[src/rtl/cpu_pkg.sv]
// Shared CPU definitions: datapath widths, ALU opcodes, branch types, CCR bit positions
// and the operand forwarding selector used by the execute stage.
package cpu_pkg;

   localparam int DW = 8;
   localparam int RW = 2;

   localparam logic [3:0] ALU_OP_PASS_A = 4'h0;
   localparam logic [3:0] ALU_OP_PASS_B = 4'h1;
   localparam logic [3:0] ALU_OP_ADD    = 4'h2;
   localparam logic [3:0] ALU_OP_SUB    = 4'h3;
   localparam logic [3:0] ALU_OP_AND    = 4'h4;
   localparam logic [3:0] ALU_OP_OR     = 4'h5;
   localparam logic [3:0] ALU_OP_RLC    = 4'h6;
   localparam logic [3:0] ALU_OP_RRC    = 4'h7;
   localparam logic [3:0] ALU_OP_SETC   = 4'h8;
   localparam logic [3:0] ALU_OP_CLRC   = 4'h9;
   localparam logic [3:0] ALU_OP_NOT    = 4'hA;
   localparam logic [3:0] ALU_OP_NEG    = 4'hB;
   localparam logic [3:0] ALU_OP_INC    = 4'hC;
   localparam logic [3:0] ALU_OP_DEC    = 4'hD;

   typedef enum logic [1:0] {
      BTYPE_NONE   = 2'b00,
      BTYPE_COND   = 2'b01,
      BTYPE_UNCOND = 2'b10,
      BTYPE_RSVD   = 2'b11
   } btype_e;

   localparam int FLAG_Z = 0;
   localparam int FLAG_N = 1;
   localparam int FLAG_C = 2;
   localparam int FLAG_V = 3;

   // The younger writer (EX/MEM) wins over MEM/WB when both target the same register.
   function automatic logic [DW-1:0] fwd_sel(
      input logic [RW-1:0] addr,
      input logic [DW-1:0] id_val,
      input logic          ex_we,
      input logic [RW-1:0] ex_rd,
      input logic [DW-1:0] ex_val,
      input logic          wb_we,
      input logic [RW-1:0] wb_rd,
      input logic [DW-1:0] wb_val
   );
      logic [DW-1:0] sel;
      sel = id_val;
      if (ex_we && (ex_rd == addr)) begin
         sel = ex_val;
      end else if (wb_we && (wb_rd == addr)) begin
         sel = wb_val;
      end
      return sel;
   endfunction

endpackage

[src/rtl/ex_stage_if.sv]
// Bundle between the ID/EX register / forwarding sources and the execute stage, plus
// the execute-stage results toward EX/MEM and fetch.
interface ex_stage_if;
   import cpu_pkg::*;

   logic [3:0]    alu_op;
   logic          alu_src;
   logic          update_flags;
   logic [1:0]    btype;
   logic [DW-1:0] ra_val;
   logic [DW-1:0] rb_val;
   logic [RW-1:0] ra;
   logic [RW-1:0] rb;
   logic [DW-1:0] imm;
   logic          exmem_we;
   logic [RW-1:0] exmem_rd;
   logic [DW-1:0] exmem_val;
   logic          memwb_we;
   logic [RW-1:0] memwb_rd;
   logic [DW-1:0] memwb_val;
   logic          int_save;
   logic          rti_restore;

   logic [DW-1:0] alu_result;
   logic [DW-1:0] store_data;
   logic [3:0]    ccr;
   logic          branch_taken;
   logic [DW-1:0] branch_target;
   logic          flush_req;

   modport master (
      output alu_op, alu_src, update_flags, btype, ra_val, rb_val, ra, rb, imm,
             exmem_we, exmem_rd, exmem_val, memwb_we, memwb_rd, memwb_val,
             int_save, rti_restore,
      input  alu_result, store_data, ccr, branch_taken, branch_target, flush_req
   );

   modport slave (
      input  alu_op, alu_src, update_flags, btype, ra_val, rb_val, ra, rb, imm,
             exmem_we, exmem_rd, exmem_val, memwb_we, memwb_rd, memwb_val,
             int_save, rti_restore,
      output alu_result, store_data, ccr, branch_taken, branch_target, flush_req
   );

endinterface

[src/rtl/ex_alu.sv]
// Combinational 8-bit ALU. c_valid_o / v_valid_o say whether the op defines C / V;
// when they are low the caller keeps the existing CCR bit.
module ex_alu import cpu_pkg::*; (
   input  logic [DW-1:0] a_i,
   input  logic [DW-1:0] b_i,
   input  logic [3:0]    op_i,
   input  logic          cin_i,
   output logic [DW-1:0] y_o,
   output logic          c_o,
   output logic          v_o,
   output logic          c_valid_o,
   output logic          v_valid_o
);

   localparam logic [DW:0] ONE  = {{DW{1'b0}}, 1'b1};
   localparam logic [DW:0] ZERO = '0;

   // The 9th bit of each widened add/subtract is the carry or borrow out.
   always_comb begin
      y_o       = a_i;
      c_o       = 1'b0;
      v_o       = 1'b0;
      c_valid_o = 1'b0;
      v_valid_o = 1'b0;
      case (op_i)
         ALU_OP_PASS_A: y_o = a_i;
         ALU_OP_PASS_B: y_o = b_i;
         ALU_OP_ADD: begin
            {c_o, y_o} = {1'b0, a_i} + {1'b0, b_i};
            v_o        = (a_i[DW-1] == b_i[DW-1]) && (y_o[DW-1] != a_i[DW-1]);
            c_valid_o  = 1'b1;
            v_valid_o  = 1'b1;
         end
         ALU_OP_SUB: begin
            {c_o, y_o} = {1'b0, a_i} - {1'b0, b_i};
            v_o        = (a_i[DW-1] != b_i[DW-1]) && (y_o[DW-1] != a_i[DW-1]);
            c_valid_o  = 1'b1;
            v_valid_o  = 1'b1;
         end
         ALU_OP_AND: y_o = a_i & b_i;
         ALU_OP_OR:  y_o = a_i | b_i;
         ALU_OP_RLC: begin
            y_o       = {a_i[DW-2:0], cin_i};
            c_o       = a_i[DW-1];
            c_valid_o = 1'b1;
         end
         ALU_OP_RRC: begin
            y_o       = {cin_i, a_i[DW-1:1]};
            c_o       = a_i[0];
            c_valid_o = 1'b1;
         end
         ALU_OP_SETC: begin
            c_o       = 1'b1;
            c_valid_o = 1'b1;
         end
         ALU_OP_CLRC: begin
            c_o       = 1'b0;
            c_valid_o = 1'b1;
         end
         ALU_OP_NOT: y_o = ~a_i;
         ALU_OP_NEG: begin
            {c_o, y_o} = ZERO - {1'b0, a_i};
            v_o        = a_i[DW-1] && y_o[DW-1];
            c_valid_o  = 1'b1;
            v_valid_o  = 1'b1;
         end
         ALU_OP_INC: begin
            {c_o, y_o} = {1'b0, a_i} + ONE;
            v_o        = !a_i[DW-1] && y_o[DW-1];
            c_valid_o  = 1'b1;
            v_valid_o  = 1'b1;
         end
         ALU_OP_DEC: begin
            {c_o, y_o} = {1'b0, a_i} - ONE;
            v_o        = a_i[DW-1] && !y_o[DW-1];
            c_valid_o  = 1'b1;
            v_valid_o  = 1'b1;
         end
         default: y_o = a_i;
      endcase
   end

endmodule

[src/rtl/ex_stage.sv]
// Execute stage: operand forwarding, ALU, condition-code register with interrupt shadow,
// and same-cycle branch resolution that redirects fetch and flushes the front end.
module ex_stage import cpu_pkg::*; (
   input logic       clk,
   input logic       rst,
   ex_stage_if.slave bus
);

   logic [DW-1:0] op_a;
   logic [DW-1:0] op_b;
   logic [DW-1:0] fwd_rb;
   logic [DW-1:0] alu_y;
   logic          alu_c;
   logic          alu_v;
   logic          alu_c_valid;
   logic          alu_v_valid;
   logic [3:0]    ccr_q;
   logic [3:0]    ccr_d;
   logic [3:0]    shadow_q;
   logic [3:0]    shadow_d;
   logic          cond_taken;
   logic          taken;

   assign op_a   = fwd_sel(bus.ra, bus.ra_val, bus.exmem_we, bus.exmem_rd, bus.exmem_val,
                           bus.memwb_we, bus.memwb_rd, bus.memwb_val);
   assign fwd_rb = fwd_sel(bus.rb, bus.rb_val, bus.exmem_we, bus.exmem_rd, bus.exmem_val,
                           bus.memwb_we, bus.memwb_rd, bus.memwb_val);
   assign op_b   = bus.alu_src ? bus.imm : fwd_rb;

   ex_alu u_alu (
      .a_i       (op_a),
      .b_i       (op_b),
      .op_i      (bus.alu_op),
      .cin_i     (ccr_q[FLAG_C]),
      .y_o       (alu_y),
      .c_o       (alu_c),
      .v_o       (alu_v),
      .c_valid_o (alu_c_valid),
      .v_valid_o (alu_v_valid)
   );

   // Branch conditions test the committed CCR only; ra doubles as the flag selector.
   assign cond_taken = (bus.btype == BTYPE_COND) && ccr_q[bus.ra];
   assign taken      = cond_taken || (bus.btype == BTYPE_UNCOND);

   assign bus.alu_result    = alu_y;
   assign bus.store_data    = fwd_rb;
   assign bus.ccr           = ccr_q;
   assign bus.branch_taken  = taken;
   assign bus.branch_target = taken ? fwd_rb : '0;
   assign bus.flush_req     = taken;

   // Later assignments override earlier ones, giving rti > taken-cond clear > flag update.
   always_comb begin
      ccr_d    = ccr_q;
      shadow_d = shadow_q;
      if (bus.update_flags) begin
         ccr_d[FLAG_Z] = (alu_y == '0);
         ccr_d[FLAG_N] = alu_y[DW-1];
         if (alu_c_valid) ccr_d[FLAG_C] = alu_c;
         if (alu_v_valid) ccr_d[FLAG_V] = alu_v;
      end
      if (cond_taken) ccr_d[bus.ra] = 1'b0;
      if (bus.rti_restore) ccr_d = shadow_q;
      if (bus.int_save) shadow_d = ccr_q;
   end

   always_ff @(posedge clk or negedge rst) begin
      if (!rst) begin
         ccr_q    <= '0;
         shadow_q <= '0;
      end else begin
         ccr_q    <= ccr_d;
         shadow_q <= shadow_d;
      end
   end

endmodule

[src/flat_wrapper.sv]
// flat-port wrapper written by rule: the top's interface ports become plain ports
module ex_stage_flat import cpu_pkg::*;
  (clk, rst, bus_alu_op, bus_alu_src, bus_update_flags, bus_btype, bus_ra_val, bus_rb_val, bus_ra, bus_rb, bus_imm, bus_exmem_we, bus_exmem_rd, bus_exmem_val, bus_memwb_we, bus_memwb_rd, bus_memwb_val, bus_int_save, bus_rti_restore, bus_alu_result, bus_store_data, bus_ccr, bus_branch_taken, bus_branch_target, bus_flush_req);
  ex_stage_if bus_i ();
  input logic clk;
  input logic rst;
  input wire logic [$bits(bus_i.alu_op)-1:0] bus_alu_op;
  input wire logic [$bits(bus_i.alu_src)-1:0] bus_alu_src;
  input wire logic [$bits(bus_i.update_flags)-1:0] bus_update_flags;
  input wire logic [$bits(bus_i.btype)-1:0] bus_btype;
  input wire logic [$bits(bus_i.ra_val)-1:0] bus_ra_val;
  input wire logic [$bits(bus_i.rb_val)-1:0] bus_rb_val;
  input wire logic [$bits(bus_i.ra)-1:0] bus_ra;
  input wire logic [$bits(bus_i.rb)-1:0] bus_rb;
  input wire logic [$bits(bus_i.imm)-1:0] bus_imm;
  input wire logic [$bits(bus_i.exmem_we)-1:0] bus_exmem_we;
  input wire logic [$bits(bus_i.exmem_rd)-1:0] bus_exmem_rd;
  input wire logic [$bits(bus_i.exmem_val)-1:0] bus_exmem_val;
  input wire logic [$bits(bus_i.memwb_we)-1:0] bus_memwb_we;
  input wire logic [$bits(bus_i.memwb_rd)-1:0] bus_memwb_rd;
  input wire logic [$bits(bus_i.memwb_val)-1:0] bus_memwb_val;
  input wire logic [$bits(bus_i.int_save)-1:0] bus_int_save;
  input wire logic [$bits(bus_i.rti_restore)-1:0] bus_rti_restore;
  output wire logic [$bits(bus_i.alu_result)-1:0] bus_alu_result;
  output wire logic [$bits(bus_i.store_data)-1:0] bus_store_data;
  output wire logic [$bits(bus_i.ccr)-1:0] bus_ccr;
  output wire logic [$bits(bus_i.branch_taken)-1:0] bus_branch_taken;
  output wire logic [$bits(bus_i.branch_target)-1:0] bus_branch_target;
  output wire logic [$bits(bus_i.flush_req)-1:0] bus_flush_req;
  assign bus_i.alu_op = bus_alu_op;
  assign bus_i.alu_src = bus_alu_src;
  assign bus_i.update_flags = bus_update_flags;
  assign bus_i.btype = bus_btype;
  assign bus_i.ra_val = bus_ra_val;
  assign bus_i.rb_val = bus_rb_val;
  assign bus_i.ra = bus_ra;
  assign bus_i.rb = bus_rb;
  assign bus_i.imm = bus_imm;
  assign bus_i.exmem_we = bus_exmem_we;
  assign bus_i.exmem_rd = bus_exmem_rd;
  assign bus_i.exmem_val = bus_exmem_val;
  assign bus_i.memwb_we = bus_memwb_we;
  assign bus_i.memwb_rd = bus_memwb_rd;
  assign bus_i.memwb_val = bus_memwb_val;
  assign bus_i.int_save = bus_int_save;
  assign bus_i.rti_restore = bus_rti_restore;
  assign bus_alu_result = bus_i.alu_result;
  assign bus_store_data = bus_i.store_data;
  assign bus_ccr = bus_i.ccr;
  assign bus_branch_taken = bus_i.branch_taken;
  assign bus_branch_target = bus_i.branch_target;
  assign bus_flush_req = bus_i.flush_req;
  ex_stage u_core (.clk(clk), .rst(rst), .bus(bus_i));
endmodule
[config.mk]
export PLATFORM = ihp-sg13g2
export DESIGN_NAME = ex_stage_flat
export DESIGN_NICKNAME = d
export VERILOG_FILES = /design/src/rtl/cpu_pkg.sv /design/src/rtl/ex_stage_if.sv /design/src/rtl/ex_alu.sv /design/src/rtl/ex_stage.sv /design/src/flat_wrapper.sv
export SDC_FILE = /design/constraint.sdc
export NUM_CORES = 1
export LEC_CHECK = 0
export ABC_CLOCK_PERIOD_IN_PS = 2130
export BUFFER_PORTS_ARGS = -buffer_cell sg13g2_buf_1
export CORE_UTILIZATION = 35
export DETAILED_ROUTE_END_ITERATION = 10
export SETUP_SLACK_MARGIN = 0.05
export SLEW_MARGIN = 20
export SYNTH_ARGS = -nofsm -noshare
export SYNTH_HDL_FRONTEND = slang
export SYNTH_SLANG_ARGS = --single-unit
[constraint.sdc]
create_clock -name clk -period 2.13 [get_ports clk]
set_input_delay 0.1065 -clock clk [delete_from_list [all_inputs] [get_ports clk]]
set_output_delay 0.1065 -clock clk [all_outputs]
set_load 0.01 [all_outputs]
==> out/metrics.cfg <==
[cells_and_area]
area_delta_synth_final_pct = 46.28
fillCellCount = 939
fin_util_pct = 52.39
drive_gt1_share_pct = 13.07
finalNetCount = 875
layoutNonFillerInstCount = 811
design_area_um2 = 8281
antennaDiodeCount = 0

[placed_design]
gp_congestion = 0.5184
port_buffers = 91
dpl-instance-area_um2 = 7245
dp_hpwl_mm = 16.40
post-place-cells = 750

[die]
die_y_um = 162.2
io_pins = 92
num_tap_cells = 0
start_util_pct = 35.81
die_x_um = 162.2
die-area_um2 = 26300
coreArea_um2 = 15810
placementRows = 33

[synthesis]
synth_largest_area_cell = o21ai_1
synth_area_per_cell_um2 = 10.62
synth_compound_area_share_pct = 28.26
ys_ff_latch = 8
synth_comb_area_leader = simple AND/OR/NAND/NOR gates
synth_xor_area_share_pct = 6.924
synthSimpleGateAreaFrac_pct = 40.36
yosysSeqAreaShare_pct = 6.924
ys_top_cells_by_area = o21ai_1 9.0%, mux2_1 7.7%, nor2_1 7.1%
yosys_warnings = 1
syn_inst = 533
yosys.area.top_type_share_pct = 8.976
syn-cell-area_um2 = 5661
ys_types = 35
syn_nets = 595
synth.area.mux_share_pct = 8.367

[drt]
dr.pass1.iters = 5
routedWlPerCell_um = 26.08
ant_nets = 0
wirelength_mm = 21.15
dr_total_vias = 5363
drtIter0Drc = 524
vias_per_cell = 6.613
remaining_drc_errors = 0

[sta]
period_share_pct = 104.4
rsz0062_at_grt = yes
fin_skew_ns = 0.002649
fin_ws_ns = -0.09444
min_period_ns = 2.224
hold_slack_ns = 0.1991
finalHoldViolCount = 0
worst_slew_pin_slew_ns = 0.4845
drv_fanout = 0
finalSetupViolCount = 10
drv_slew = 0
max_slew_margin_pct = 80.68
fmax_ghz = 0.4496

[worst_hold_path]
holdPathStages = 3
hp-class = input pin to flop

[critical_path]
r2r_cells = 8
crit_path_end_kind = primary output
worst-path-max-fanout = 4
critPathKind = input pin to primary output
cp.arrival_ns = 2.12
required_ns = 2.02
start_kind = input pin

[cts]
cts_tree = built
clk-insertion-delay-late_ns = 0.16
h-tree-depth = 1
cts_root_buf = buf_4
cts_buffers = 3
clock-sinks = 8
clk_pin_slew_ns = 0.04
clockBufferDepth = 2

[global_routing]
overflow = 0
grt_pass1_vias = 4681
antenna_found_initial = 0
grt_use_total_pct = 9.843
grt_start_max_net_pins = 9
grt_pass1_wl_mm = 30.79

[power]
power_mw = 1.372
power.leakage_nw = 520.2
max-vdd-ir-drop_uv = 7838
p_per_area_nw_per_um2 = 165.7

[job]
drv_cap = 0

[outcome]
violations = setup timing
outcome = finished, violations left

==> synthesized netlist by cell type (all sizes together) <==
library cell / count
nor2: 59
o21ai: 56
nand2: 55
buf: 46
a21oi: 36
mux2: 24
nand3: 22
a22oi: 21
xnor2: 21
a21o: 20
and2: 20
inv: 20
a221oi: 19
nand4: 16
nor2b: 15
nor3: 15
or2: 14
nor4: 10
dfrbpq: 8
nand2b: 8
xor2: 6
and4: 5
or3: 5
or4: 5
and3: 4
nand3b: 2
mux4: 1
==> power breakdown <==
group	switching (mW)	internal (mW)	total [mW]
registers	0.0204	0.246	0.266
logic	0.544	0.475	1.02
clock network	0.0349	0.0515	0.0868
==> per-stage QoR <==
step	setup slack, ns	setup TNS, ns
3_5_place_dp	-0.2377	-1.352
3_3_place_gp	-0.2352	-1.003
2_1_floorplan	-0.01285	-0.01285
4_1_cts	0.03753	0
5_1_grt	-0.1949	-1.567
6_report	-0.09444	-0.4590
==> per-layer routing <==
| metal | global-route usage, % | up-vias | wire [um] |
|---|---|---|---|
| Metal5 | 0 | - | 41 |
| Metal4 | 0.3106 | 8 | 2471 |
| Metal3 | 13.56 | 446 | 7984 |
| Metal2 | 27.12 | 2437 | 10650 |
| Metal1 | - | 2472 | - |
==> layout make-up <==
cell class	instances	area [um2]	area share, %
Inverter	20	112.5	1.358
Clock buffer	3	43.55	0.5259
Multi-Input combinational cell	459	4917	59.38
Sequential cell	8	391.9	4.733
Timing Repair Buffer	321	2816	34.01
==> path summary, 6_finish.rpt <==
check	startpoint	end	slack, ns
min in group asynchronous	rst	u_core.shadow_q[0]	0.30
setup / recovery	bus_rb[1]	bus_alu_result[7]	-0.09
max in group asynchronous	rst	u_core.shadow_q[3]	1.80
hold / removal	bus_rti_restore	u_core.bus.ccr[1]	0.20
setup reg to reg	u_core.bus.ccr[2]	u_core.bus.ccr[0]	0.84
hold reg to reg	u_core.shadow_q[1]	u_core.bus.ccr[1]	0.30
==> placed cells by master, fill, tap and decap left out, types with 5 or more instances in the layout <==
cell,count
xor2_1,6
a21oi_2,7
nor4_2,8
or4_1,5
and4_1,5
a221oi_1,19
nand4_1,16
nor2b_1,14
nand3_1,22
or2_1,13
buf_4,6
xnor2_1,21
nor2_2,11
a21o_1,18
buf_2,43
dfrbpq_1,8
nand2_1,54
nand2b_1,8
o21ai_1,56
buf_16,5
nor3_1,11
nor2_1,48
mux2_1,23
buf_8,12
a22oi_1,21
a21oi_1,29
buf_1,258
and2_1,20
inv_1,18
==> kinds of logic after synthesis <==
| group | count (synthesis) |
|---|---|
| buf+inv | 66 |
| mux | 25 |
| flops | 8 |
| compound gates | 152 |
| simple gates | 255 |
| xor+xnor | 27 |
==> flip-flops by register name, summed over array words and instances, names as in the netlist <==
name             cells
u_core.bus.ccr       4
u_core.shadow_q      4
==> worst max-delay path, stage by stage <==
cell      delay (ns)
buf_16          0.06
xnor2_1         0.18
buf_1           0.12
and3_1          0.14
nor2_2          0.05
buf_1           0.09
a22oi_1         0.16
a21o_2          0.17
nand3_1         0.15
a221oi_1        0.20
buf_2           0.13
buf_2           0.09
or3_1           0.07
and4_1          0.14
o21ai_1         0.06
buf_2           0.11
buf_8           0.08
==> timing repair <==
action / 4_1_cts / 5_1_grt
endpoints found under the setup margin: 10 / 12
setup buffers: 31 / 33
hold buffers: 0 / 0
pin swaps: 41 / 66
gates resized for setup: 45 / 43
Note: power is estimated with default switching activity, not from simulation.
